[config.mk]
export PLATFORM = asap7
export DESIGN_NAME = pipe_buffer
export DESIGN_NICKNAME = d
export VERILOG_FILES = /design/src/rtl/pipe_buffer.sv
export SDC_FILE = /design/constraint.sdc
export NUM_CORES = 1
export LEC_CHECK = 0
export ABC_CLOCK_PERIOD_IN_PS = 510
export BUFFER_PORTS_ARGS = -buffer_cell BUFx2_ASAP7_75t_R
export CAP_MARGIN = 10
export CORE_ASPECT_RATIO = 1.75
export CORE_MARGIN = 1.5
export CORE_UTILIZATION = 45
export CORNER = BC
export DETAILED_ROUTE_END_ITERATION = 8
export GPL_TIMING_DRIVEN = 0
export PLACE_DENSITY = 0.68
export SLEW_MARGIN = 15
export SYNTH_ARGS = -nofsm -noshare
export SYNTH_HDL_FRONTEND = slang
export SYNTH_SLANG_ARGS = --single-unit
[constraint.sdc]
# times in ps, capacitances in fF
create_clock -name clk_i -period 510 [get_ports clk_i]
set_input_delay 102 -clock clk_i [delete_from_list [all_inputs] [get_ports clk_i]]
set_output_delay 102 -clock clk_i [all_outputs]
set_load 2 [all_outputs]
[src/rtl/pipe_buffer.sv]
// Elastic pipeline register: a DEPTH-entry in-order buffer with valid/ready on both sides,
// a flush path, and a saturating counter of beats discarded by flush.
module pipe_buffer #(
    parameter int DATA_W = 32,
    parameter int DEPTH  = 2,
    parameter int CNT_W  = 16
) (
    input  logic                         clk_i,
    input  logic                         reset_i,
    input  logic                         valid_i,
    input  logic [DATA_W-1:0]            data_i,
    output logic                         ready_o,
    output logic                         valid_o,
    output logic [DATA_W-1:0]            data_o,
    input  logic                         ready_i,
    input  logic                         flush_i,
    output logic [$clog2(DEPTH+1)-1:0]   count_o,
    output logic [CNT_W-1:0]             flushed_cnt_o
);

    localparam int CW    = $clog2(DEPTH + 1);
    localparam int PTR_W = (DEPTH > 1) ? $clog2(DEPTH) : 1;
    // A one-entry buffer still needs a 1-bit pointer, so it gets a second, never-used slot.
    localparam int MEM_N = (DEPTH < 2) ? 2 : DEPTH;
    localparam int SUM_W = ((CNT_W > CW) ? CNT_W : CW) + 1;

    logic [DATA_W-1:0] mem [MEM_N];
    logic [PTR_W-1:0]  head;
    logic [PTR_W-1:0]  tail;
    logic [CW-1:0]     count;
    logic [CNT_W-1:0]  flushed_cnt;

    logic              acc;
    logic              pop;
    logic [SUM_W-1:0]  flush_add;
    logic [SUM_W-1:0]  flush_sum;
    logic              flush_sat;

    function automatic logic [PTR_W-1:0] next_ptr(input logic [PTR_W-1:0] p);
        return (p == PTR_W'(DEPTH - 1)) ? '0 : p + 1'b1;
    endfunction

    // Handshake: a beat moves on a side only in a cycle where both valid and ready are high
    // at the rising edge; flush suppresses both transfers. ready_o and valid_o depend only on
    // the registered count, so neither side sees a combinational path from the other.
    assign ready_o = (count < CW'(DEPTH));
    assign valid_o = (count != '0);
    assign acc     = valid_i & ready_o & ~flush_i;
    assign pop     = valid_o & ready_i & ~flush_i;

    assign data_o        = mem[head];
    assign count_o       = count;
    assign flushed_cnt_o = flushed_cnt;

    // Discarded beats are everything stored plus a beat that would have been accepted.
    assign flush_add = SUM_W'(count) + SUM_W'(valid_i & ready_o);
    assign flush_sum = SUM_W'(flushed_cnt) + flush_add;
    assign flush_sat = (flush_sum > SUM_W'({CNT_W{1'b1}}));

    always_ff @(posedge clk_i or posedge reset_i) begin
        if (reset_i) begin
            head        <= '0;
            tail        <= '0;
            count       <= '0;
            flushed_cnt <= '0;
        end else if (flush_i) begin
            head        <= '0;
            tail        <= '0;
            count       <= '0;
            flushed_cnt <= flush_sat ? {CNT_W{1'b1}} : flush_sum[CNT_W-1:0];
        end else begin
            if (acc) begin
                tail <= next_ptr(tail);
            end
            if (pop) begin
                head <= next_ptr(head);
            end
            count <= count + CW'(acc) - CW'(pop);
        end
    end

    // Storage is zeroed only by reset; flush leaves contents in place.
    always_ff @(posedge clk_i or posedge reset_i) begin
        if (reset_i) begin
            for (int i = 0; i < MEM_N; i++) begin
                mem[i] <= '0;
            end
        end else if (acc) begin
            mem[tail] <= data_i;
        end
    end

endmodule

# After elaboration in Yosys (flattened, before gate mapping)
# Cells that the tools add are included.
dict set report word_totals {
  ff_bits 84
  input_bits 37
  out_inout_bits 52
  elab_cells 43
}
dict set report classes {
  n_addsub 6
  n_lt_le_gt_ge 5
  n_mux 14
  bitwise 8
  reduce_logical 4
}
# op n
set ops {}
lappend ops {{$mux 32} 4}
lappend ops {{$bwmux 64} 1}
lappend ops {{$demux 32 s1} 1}
lappend ops {{$add 16x3->17} 1}
lappend ops {{$gt 17x16->1 const B} 1}
lappend ops {{$mux 16} 1}
lappend ops {{$mux 1} 6}
lappend ops {{$reduce_bool 2->1} 3}
lappend ops {{$and 1x1->1} 5}
lappend ops {{$ge 2x2->1 const B} 2}
lappend ops {{$not 1->2} 2}
lappend ops {{$add 2x1->3} 1}
lappend ops {{$add 1x1->1 const B} 2}
lappend ops {{$add 2x1->2} 1}
lappend ops {{$lt 2x1->1 const B} 1}
lappend ops {{$lt 2x2->1 const B} 1}
lappend ops {{$mux 2} 1}
lappend ops {{$sub 2x1->2} 1}
lappend ops {{$logic_and 1x1->1} 1}
lappend ops {{$not 1->1} 1}

# Longest topological paths before layout
# Gate-level depths: netlist of run 1.
dict set report logic_depth {
  depth_word 6
  depth_mapped 9
}

# Worst setup path before layout of run 1
# Ideal clock, no wire load.
dict set report synth_timing {
  path_kind {input port to flip-flop}
  start {input port valid_i}
  end {register flushed_cnt[10], in the netlist flushed_cnt_o[10]}
  setup_time_ps 14.6
  arrival_ps 249.5
  required_ps 495.4
  slack_ps 246.0
  path_stages 8
  cell_sequence {NAND2x2 FAx1 INVx1 FAx1 NAND2x1 OR4x1 XNOR2x2 OR2x6}
}
dict set report synth_via {
  elab_chain_cells 5
}
# element line
set synth_lines {}
lappend synth_lines {{start: declaration} 10} ;# input logic valid_i,
lappend synth_lines {{$and 1x1->1 (*)} 56} ;# assign flush_add = SUM_W'(count) + SUM_W'(valid_i & ready_o);
lappend synth_lines {{$add 2x1->3 (*)} 56}
lappend synth_lines {{$add 16x3->17 (*)} 57} ;# assign flush_sum = SUM_W'(flushed_cnt) + flush_add;
lappend synth_lines {{$gt 17x16->1} 58} ;# assign flush_sat = (flush_sum > SUM_W'({CNT_W{1'b1}}));
lappend synth_lines {{$mux 16 (*)} 70} ;# flushed_cnt <= flush_sat ? {CNT_W{1'b1}} : flush_sum[CNT_W-1:0];
lappend synth_lines {{end signal: assignment} 70}
lappend synth_lines {{end: declaration} 31} ;# logic [CNT_W-1:0] flushed_cnt;
# Mark *: on every way between the ends. The rest lies on a longest branch, timed or not.
# A chain may end at the register's enable or synchronous reset.

# Worst setup path after layout of run 1
dict set report layout_timing {
  start {register head}
  end {output port data_o[13]}
}
dict set report layout_via {
  elab_chain_cells 4
}
# element line
set layout_lines {}
lappend layout_lines {{start: declaration} 28} ;# logic [PTR_W-1:0] head;
lappend layout_lines {{start signal: assignment} 76} ;# head <= next_ptr(head);
lappend layout_lines {{$not 1->2 (not written as such)} 51} ;# assign data_o = mem[head];
lappend layout_lines {{$mux 32 (not written as such) (3 in series)} 51}
lappend layout_lines {{end: declaration} 14} ;# output logic [DATA_W-1:0] data_o,
# Every way passes these cells. The select of a mux whose other input is x is not followed.

==> results.sh, run 1 <==
export IMPL_status="finished clean"
export IMPL_overflow=0
export IMPL_p_per_area_nw_per_um2=11000
export IMPL_clkSlewWorstSetupHoldPaths_ps=19
export IMPL_p_sw_share_pct=34.4
export IMPL_wl_m2_um=468
export IMPL_ys_seq_area_share_pct=48.7
export IMPL_syn_avg_cell_area_um2=0.147
export IMPL_chipWidth_um=12.1
export IMPL_timing_fmax_mhz=3190
export IMPL_startpoint_type="register"
export IMPL_yosys_area_top_type="DFFASRHQNx1"
export IMPL_crit_fanout=10
export IMPL_worst_slack_ps=196
export IMPL_p_switching_uw=308
export IMPL_hold_path_class="register to register"
export IMPL_first_iter_violations=92
export IMPL_drive_gt1_share_pct=41.9
export IMPL_cts_root_buf="BUFx4"
export IMPL_via_per_inst=6.06
export IMPL_ios=89
export IMPL_pre_cts_slack_ps=216
export IMPL_antenna_left=0
export IMPL_peakVddDrop_mv=2.55
export IMPL_cts_made_buffers=9
export IMPL_power_leakage_uw=0.0434
export IMPL_hold_viol_final=0
export IMPL_vias=4552
export IMPL_reg2reg_from="count_o[1]"
export IMPL_synth_cell_type_count=35
export IMPL_diodes=0
export IMPL_cts_hold_fix_buffers=0
export IMPL_area_delta_synth_final_pct=24.2
export IMPL_track_usage_pct=7.53
export IMPL_worstPathArrival_ps=212
export IMPL_grt_max_degree=24
export IMPL_synth_top_area_share_pct=48.7
export IMPL_m4_wirelength_um=100
export IMPL_yosys_top_cells_area="DFFASRHQNx1 (49%), OA21x2 (16%), NAND2x1 (13%)"
export IMPL_power_frac_seq_pct=42.5
export IMPL_wl_m3_um=771
export IMPL_clock_latency_ps=48
export IMPL_cts_tree="built"
export IMPL_clock_path_buffers=2
export IMPL_worst_hold_slack_ps=47.0
export IMPL_cts_resized=0
export IMPL_wirelength_um=1410
export IMPL_setup_tns_ps=0
export IMPL_yosysMostFrequentCell="OA21x2"
export IMPL_routedWlPerCell_um=1.88
export IMPL_dieArea_um2=229
export IMPL_nets=669
export IMPL_cts_setup_buffers=0
export IMPL_max_cap_violations=0
export IMPL_crit_start="head"
export IMPL_finalCritPeriodShare_pct=61.6
export IMPL_core_area_um2=142
export IMPL_dp_hpwl_um=1080
export IMPL_netlist_instances=446
export IMPL_gp_congestion=0.539
export IMPL_initial_core_util_pct=46.0
export IMPL_first_pass_iters=4
export IMPL_hold_start="flushed_cnt_o[15]"
export IMPL_async_flop_share_pct=100
export IMPL_first_global_vias=4500
export IMPL_p_comb_share_pct=41.0
export IMPL_relSlewSlack_pct=72.9
export IMPL_htreeDepth=3
export IMPL_synth_main_ff_cell="DFFASRHQNx1"
export IMPL_final_cells=751
export IMPL_layout_min_cycle_time_ps=314
export IMPL_internal_power_uw=588
export IMPL_drv_slew=0
export IMPL_numPortBuffers=87
export IMPL_clock_sinks=84
export IMPL_grt_pass1_wl_um=2260
export IMPL_post_place_cells=735
export IMPL_skew_ps=4.00
export IMPL_route_detailed_drc=0
export IMPL_worstSetupPathType="register to primary output"
export IMPL_yosysWarnings=1
export IMPL_final_util_pct=57.1
export IMPL_die_h_um=18.9
export IMPL_ys_ff_latch=84
export IMPL_setup_violations=0
export IMPL_cp_required_ps=408
export IMPL_max_slew_worst_pin_slew_ps=86.7
export IMPL_netlist_area_um2=65.3
export IMPL_rsz0062_at_grt="false"
export IMPL_rows=58
export IMPL_worst_setup_path_end_kind="primary output"
export IMPL_power_frac_clock_pct=16.4
export IMPL_yosys_top_cells_count="OA21x2 (100), NAND2x1 (98), DFFASRHQNx1 (84)"
==> cell usage in the layout, fill, tap and decap left out, types with 4 or more instances in the layout <==
cell	count
AO21x2	6
OAI21x1	6
AO21x1	5
OR2x6	4
INVx1	53
NAND2x1	98
DFFASRHQNx1	84
OA21x2	100
AND2x2	6
BUFx4	9
TIEHIx1	84
OR4x1	9
OR3x1	10
INVx2	4
BUFx6f	11
BUFx3	8
BUFx2	97
==> final cells by class <==
class                      count  area (um^2)
multi-input combinational    276         27.9
sequential                    84         31.8
inverter                      58         2.62
buffer                        27         2.93
fill                         794         60.9
tap                          116         3.38
clock buffer                  13         1.31
tie                           84         3.67
clock inverter                 3        0.262
timing repair buffer          90         7.19
==> path summary, 6_finish.rpt <==
path,to,slack [ps],depth (start not counted)
min in group asynchronous,flushed_cnt_o[10],67,2
max in group asynchronous,mem[42],370,4
max reg2reg,flushed_cnt_o[10],256,9
min,flushed_cnt_o[15],47,1
max,data_o[13],196,5
min reg2reg,flushed_cnt_o[15],47,1
==> per-layer routing <==
layer / vias to the layer above / GRT usage, % / share of wire, %
M5: 0 / 2.90 / 5.1
M3: 239 / 16.9 / 55
M4: 64 / 2.01 / 7.1
M7: - / 0 / 0
M1: 1717 / - / -
M2: 2532 / 14.6 / 33
M6: 0 / 0 / 0
==> power by group through the flow <==
stage	sequential [uW]	combinational, uW	clock, uW
CTS	381	370	149
global route	385	385	156
finish	381	368	147
detailed placement	388	368	0
floorplan	383	294	0
global placement	388	362	0
==> through the flow <==
step | power (uW) | instance area (um^2)
after floorplan | 676 | 69.0
after global placement | 750 | 78.7
after detailed placement | 756 | 79.6
after CTS | 901 | 81.1
after global routing | 926 | 81.1
final | 895 | 81.1
==> worst max-delay path: stages, from the launching register on <==
cell         delay, ps
DFFASRHQNx1         47
BUFx2               31
BUFx2               35
NAND2x1             16
OA21x2              17
BUFx2               15
==> flip-flops by register name (all words and copies together), names as in the netlist <==
| register | flops |
|---|---|
| mem | 64 |
| flushed_cnt_o | 16 |
| count_o | 2 |
| head | 1 |
| tail | 1 |
==> cell families (layout without fill, tap and decap cells) <==
| kind of cell | count (synthesis) | after routing | synth area share [%] |
|---|---|---|---|
| compound gates | 125 | 125 | 20.2 |
| xor+xnor | 3 | 3 | 0.736 |
| fa+ha+maj | 4 | 4 | 1.05 |
| buf+inv | 85 | 191 | 8.48 |
| flops | 84 | 84 | 48.7 |
| other cells | 1 | 84 | 0.0669 |
| simple gates | 144 | 144 | 20.7 |
Note: power is estimated with default switching activity, not from simulation.
==> inputs of run 2 (changes only) <==
--- a/config.mk
+++ b/config.mk
@@ -5,7 +5,7 @@
 export SDC_FILE = /design/constraint.sdc
 export NUM_CORES = 1
 export LEC_CHECK = 0
-export ABC_CLOCK_PERIOD_IN_PS = 510
+export ABC_CLOCK_PERIOD_IN_PS = 260
 export BUFFER_PORTS_ARGS = -buffer_cell BUFx2_ASAP7_75t_R
 export CAP_MARGIN = 10
 export CORE_ASPECT_RATIO = 1.75
@@ -14,7 +14,7 @@
 export CORNER = BC
 export DETAILED_ROUTE_END_ITERATION = 8
 export GPL_TIMING_DRIVEN = 0
-export PLACE_DENSITY = 0.68
+export PLACE_DENSITY = 0.7
 export SLEW_MARGIN = 15
 export SYNTH_ARGS = -nofsm -noshare
 export SYNTH_HDL_FRONTEND = slang
==> constraint.sdc (replaced) <==
# times in ps, capacitances in fF
create_clock -name clk_i -period 260 [get_ports clk_i]
set_input_delay 52 -clock clk_i [delete_from_list [all_inputs] [get_ports clk_i]]
set_output_delay 52 -clock clk_i [all_outputs]
set_load 2 [all_outputs]
==> results.sh, run 2 (synthesized netlist as in run 1, its figures left out) <==
export IMPL_status="finished clean"
export IMPL_rsz0062_at_grt="false"
export IMPL_cpMostUsedCell="BUFx3"
export IMPL_via_per_inst=6.12
export IMPL_crit_fanout=10
export IMPL_nets=671
export IMPL_wirelength_um=1410
export IMPL_clock_sinks=84
export IMPL_grt_pass1_wl_um=2280
export IMPL_hold_path_class="primary input to asynchronous set/reset pin"
export IMPL_cts_made_buffers=9
export IMPL_diodes=0
export IMPL_hold_viol_final=0
export IMPL_top_register="mem"
export IMPL_antenna_left=0
export IMPL_startpoint_type="register"
export IMPL_cp_required_ps=208
export IMPL_track_usage_pct=7.54
export IMPL_skew_ps=3.42
export IMPL_p_per_area_nw_per_um2=21800
export IMPL_cts_root_buf="BUFx4"
export IMPL_worst_slack_ps=10.3
export IMPL_clock_path_buffers=2
export IMPL_numPortBuffers=87
export IMPL_finalCritPeriodShare_pct=96.1
export IMPL_die_h_um=18.9
export IMPL_worstPathArrival_ps=198
export IMPL_grt_max_degree=34
export IMPL_final_cell_mix="OA21x2 (100), NAND2x1 (98), BUFx2 (93)"
export IMPL_cts_tree="built"
export IMPL_clkSlewWorstSetupHoldPaths_ps=20
export IMPL_first_pass_iters=2
export IMPL_chipWidth_um=12.1
export IMPL_seq_area_um2=31.8
export IMPL_largest_register_ffs=64
export IMPL_m4_wirelength_um=100
export IMPL_route_detailed_drc=0
export IMPL_vias=4609
export IMPL_first_global_vias=4575
export IMPL_placed_area_um2=79.6
export IMPL_layout_min_cycle_time_ps=250
export IMPL_max_cap_violations=0
export IMPL_drive_gt1_share_pct=42.1
export IMPL_ios=89
export IMPL_mostFrequentLayoutCell="OA21x2"
export IMPL_setup_tns_ps=0
export IMPL_dieArea_um2=229
export IMPL_worstSetupPathType="register to primary output"
export IMPL_wl_m2_um=462
export IMPL_design_area_um2=81.5
export IMPL_first_iter_violations=67
export IMPL_overflow=0
export IMPL_critical_path_cell_chain="BUFx3 > BUFx3 > NAND2x1 > OA21x2 > BUFx2"
export IMPL_multi_input_area_um2=27.9
export IMPL_routedWlPerCell_um=1.87
export IMPL_clock_latency_ps=48
export IMPL_timing_fmax_mhz=4000
export IMPL_max_slew_worst_pin_slew_ps=49.7
export IMPL_rr_worst_depth=9
export IMPL_fillers=816
export IMPL_wl_m3_um=781
export IMPL_worst_setup_path_end_kind="primary output"
export IMPL_dp_hpwl_um=1070
export IMPL_relSlewSlack_pct=84.5
export IMPL_htreeDepth=3
export IMPL_core_area_um2=142
export IMPL_initial_core_util_pct=46.0
export IMPL_power_leakage_uw=0.0439
export IMPL_area_delta_synth_final_pct=24.7
export IMPL_max_stage_delay_ps=47
export IMPL_pre_cts_slack_ps=8.82
export IMPL_slowest_stage="DFFASRHQNx1"
export IMPL_gp_congestion=0.537
export IMPL_setup_violations=0
export IMPL_peakVddDrop_mv=5.06
export IMPL_drv_slew=0
export IMPL_rows=58
export IMPL_power_total_uw=1780
run 2: cell count changes in the layout (fill, tap and decap cells not counted), sizes merged:
cell / delta
INV: +3
BUF: -1
run 2: path summary, 6_finish.rpt:
check / startpoint / to / slack, ps
max in group asynchronous: reset_i / mem[40] / 178
min in group clk_i: data_i[13] / mem[13] / 16
hold / removal: reset_i / flushed_cnt_o[8] / 14
hold reg to reg: flushed_cnt_o[15] / flushed_cnt_o[15] / 48
setup / recovery: head / data_o[21] / 10
setup reg to reg: count_o[1] / flushed_cnt_o[10] / 12
run 2: report_power, final:
| group | total [uW] | switching, uW | internal (uW) | leakage (uW) |
|---|---|---|---|---|
| clock | 307 | 182 | 125 | 0.00132 |
| sequential | 746 | 116 | 631 | 0.0103 |
| combinational | 723 | 322 | 401 | 0.0323 |
run 2: worst max-delay path: cells and delay by family (launching register included):
kind | cells | cell delay, ps
DFF | 1 | 47
AOI/OAI and AO/OA | 1 | 17
buffers and inverters | 3 | 68
and+or+nand+nor | 1 | 14
run 2: what timing repair did:
item                                    CTS  global route
hold buffers                              0             1
hold endpoints to repair                  0             4
setup buffers                             0             1
gates cloned                              0             0
gates resized for setup                   1             1
endpoints found under the setup margin   10            12
run 2: per-layer routing:
metal / share of wire, % / track usage [%] / up-vias
M7: 0 / 0 / -
M6: 0 / 0 / 0
M5: 4.5 / 2.79 / 0
M4: 7.1 / 1.87 / 60
M3: 56 / 17.1 / 233
M2: 33 / 14.7 / 2595
M1: - / - / 1721
run 2: area by class of cell:
| type | instances | area share, % |
|---|---|---|
| clock buffers | 10 | 1.41 |
| well taps | 116 | 4.15 |
| repair buffers | 92 | 9.09 |
| clock inverters | 6 | 0.662 |
| multi-input cells | 276 | 34.3 |
| inverters | 58 | 3.22 |
| tie cells | 84 | 4.51 |
| plain buffers | 27 | 3.63 |
| flip-flops and latches | 84 | 39.1 |
run 2: stage by stage:
step | cells | utilization (%) | hold slack (ps)
2_1_floorplan | 529 | - | 44.6
3_3_place_gp | 732 | 55.4 | 47.5
3_5_place_dp | 735 | 56.0 | 48.0
4_1_cts | 751 | 57.2 | 0.357
5_1_grt | 753 | 57.4 | 11.7
6_report | 753 | 57.4 | 13.8
==> inputs of run 3 (changes only) <==
--- a/config.mk
+++ b/config.mk
@@ -5,6 +5,7 @@
 export SDC_FILE = /design/constraint.sdc
 export NUM_CORES = 1
 export LEC_CHECK = 0
+export ABC_AREA = 1
 export ABC_CLOCK_PERIOD_IN_PS = 260
 export BUFFER_PORTS_ARGS = -buffer_cell BUFx2_ASAP7_75t_R
 export CAP_MARGIN = 10
==> results.sh, run 3 <==
export IMPL_first_iter_violations=77
export IMPL_diodes=0
export IMPL_numPortBuffers=88
export IMPL_cts_hold_fix_buffers=0
export IMPL_dp_hpwl_um=1080
export IMPL_timing_fmax_mhz=4020
export IMPL_rows=59
export IMPL_max_stage_delay_ps=49
export IMPL_placed_area_um2=80.4
export IMPL_yosysMostFrequentCell="NOR2x1"
export IMPL_power_leakage_uw=0.0390
export IMPL_hold_viol_final=0
export IMPL_p_comb_share_pct=38.4
export IMPL_area_delta_synth_final_pct=24.5
export IMPL_die_h_um=19.1
export IMPL_cts_tree="built"
export IMPL_multi_input_area_um2=28.5
export IMPL_ys_ff_latch=84
export IMPL_cp_required_ps=294
export IMPL_chipWidth_um=12.2
export IMPL_power_frac_seq_pct=43.1
export IMPL_wirelength_um=1390
export IMPL_slowest_stage="DFFASRHQNx1"
export IMPL_internal_power_uw=1110
export IMPL_cts_root_buf="BUFx4"
export IMPL_crit_fanout=6
export IMPL_worstPathArrival_ps=282
export IMPL_finalCritPeriodShare_pct=95.6
export IMPL_cpMostUsedCell="NAND2x1"
export IMPL_route_detailed_drc=0
export IMPL_worstSetupPathType="register to register"
export IMPL_routedWlPerCell_um=1.80
export IMPL_worst_slack_ps=11.4
export IMPL_clock_path_buffers=2
export IMPL_ios=89
export IMPL_netlist_instances=464
export IMPL_largest_register_ffs=64
export IMPL_grt_pass1_wl_um=2260
export IMPL_max_cap_violations=0
export IMPL_p_switching_uw=659
export IMPL_skew_ps=3.93
export IMPL_top_register="mem"
export IMPL_clock_sinks=84
export IMPL_via_per_inst=5.82
export IMPL_synth_cell_type_count=27
export IMPL_max_slew_worst_pin_slew_ps=115
export IMPL_yosys_top_cells_count="NOR2x1 (116), AO21x1 (98), DFFASRHQNx1 (84)"
export IMPL_critical_path_cell_chain="BUFx6f > AND2x4 > INVx1 > FAx1 > INVx2 > FAx1 > NAND2x1 > NOR2x1 > NAND2x1 > XOR2x2 > NAND2x1"
export IMPL_setup_violations=0
export IMPL_overflow=0
export IMPL_mostFrequentLayoutCell="NOR2x1"
export IMPL_power_frac_clock_pct=18.5
export IMPL_clock_latency_ps=49
export IMPL_netlist_area_um2=66.3
export IMPL_fillers=815
export IMPL_first_global_vias=4492
export IMPL_worst_setup_path_end_kind="register"
export IMPL_status="finished clean"
export IMPL_p_per_area_nw_per_um2=21500
export IMPL_drive_gt1_share_pct=23.9
export IMPL_yosysWarnings=1
export IMPL_track_usage_pct=7.45
export IMPL_yosys_area_top_type="DFFASRHQNx1"
export IMPL_pre_cts_slack_ps=-12.6
export IMPL_core_area_um2=145
export IMPL_final_cell_mix="NOR2x1 (116), AO21x1 (98), BUFx2 (93)"
export IMPL_syn_avg_cell_area_um2=0.143
export IMPL_vias=4503
export IMPL_nets=690
export IMPL_r2r_slack_ps=11
export IMPL_cts_made_buffers=9
export IMPL_drv_slew=0
export IMPL_grt_max_degree=34
export IMPL_seq_area_um2=31.8
export IMPL_synth_main_ff_cell="DFFASRHQNx1"
export IMPL_gp_congestion=0.549
export IMPL_async_flop_share_pct=100
export IMPL_first_pass_iters=4
export IMPL_yosys_top_cells_area="DFFASRHQNx1 (48%), NOR2x1 (15%), AO21x1 (13%)"
export IMPL_initial_core_util_pct=45.6
export IMPL_synth_top_area_share_pct=48.0
export IMPL_htreeDepth=3
export IMPL_design_area_um2=82.6
export IMPL_hold_path_class="primary input to register"
export IMPL_clkSlewWorstSetupHoldPaths_ps=21
export IMPL_peakVddDrop_mv=4.75
export IMPL_p_sw_share_pct=37.2
export IMPL_rsz0062_at_grt="false"
export IMPL_relSlewSlack_pct=64.2
export IMPL_layout_min_cycle_time_ps=249
export IMPL_antenna_left=0
export IMPL_startpoint_type="register"
export IMPL_dieArea_um2=232
export IMPL_ys_seq_area_share_pct=48.0
run 3: cell types whose count changed in the layout (fill, tap and decap cells not counted), sizes merged, moves of 6 or more:
| cell | delta |
|---|---|
| NOR2 | +114 |
| OA21 | -98 |
| AO21 | +87 |
| NAND2 | -70 |
| OR3 | -10 |
| NAND3 | +9 |
| AND3 | +8 |
| OR4 | -8 |
| OR2 | -6 |
| XOR2 | +6 |
run 3: layout make-up:
cell class / instances / area share (%)
Timing Repair Buffer: 93 / 8.79
Inverter: 58 / 3.18
Buffer: 24 / 4.11
Clock inverter: 4 / 0.441
Clock buffer: 12 / 1.82
Tie cell: 84 / 4.45
Tap cell: 118 / 4.17
Sequential cell: 84 / 38.6
Multi-Input combinational cell: 297 / 34.5
run 3: routing by layer:
metal	GRT usage (%)	wire, um	up-vias
M7	0	0	-
M6	0	0	0
M5	2.52	56	0
M4	2.02	107	57
M3	16.9	762	249
M2	14.6	468	2460
M1	-	-	1737
run 3: worst paths after layout:
kind	from	to	cells past startpoint
max reg2reg	count_o[1]	flushed_cnt_o[10]	11
max in group asynchronous	reset_i	mem[37]	4
max	count_o[1]	flushed_cnt_o[10]	11
min	data_i[6]	mem[38]	2
min in group asynchronous	reset_i	mem[16]	2
min reg2reg	flushed_cnt_o[15]	flushed_cnt_o[15]	1
run 3: cells by family after synthesis:
group                      Yosys count  share of synthesized area (%)
DFF                                 84                           48.0
AOI/OAI and AO/OA                  115                           15.9
xor gates and xnor gates             6                           1.45
other                                1                         0.0659
and+or+nand+nor                    174                           25.0
adders and majority gates            2                          0.615
buffers and inverters               82                           9.01
run 3: critical path, delay by kind of cell (launching register included):
family                     cells  cell delay (ps)
xor gates and xnor gates       1               22
and+or+nand+nor                5               76
DFF                            1               49
adders and majority gates      2               38
buffers and inverters          3               47
run 3: through the flow:
stage	hold WS, ps	TNS [ps]	util [%]	power, uW	instances
2_1_floorplan	37.9	0	-	1290	547
3_3_place_gp	39.1	-41.0	54.9	1440	753
3_5_place_dp	40.1	-68.3	55.3	1460	755
4_1_cts	14.3	0	56.7	1780	773
5_1_grt	13.4	0	56.8	1830	774
6_report	15.4	0	56.8	1770	774
run 3: what timing repair did:
item,CTS,global route
setup buffers,2,1
endpoints found under the setup margin,22,10
pin swaps,0,1
gates resized for setup,1,1
run 3: power groups by stage:
stage                     sequential (uW)  clock [uW]  combinational [uW]
after detailed placement              777           0                 679
after global placement                776           0                 667
after floorplan                       765           0                 523
after global routing                  773         345                 716
after CTS                             764         333                 686
final                                 764         328                 681
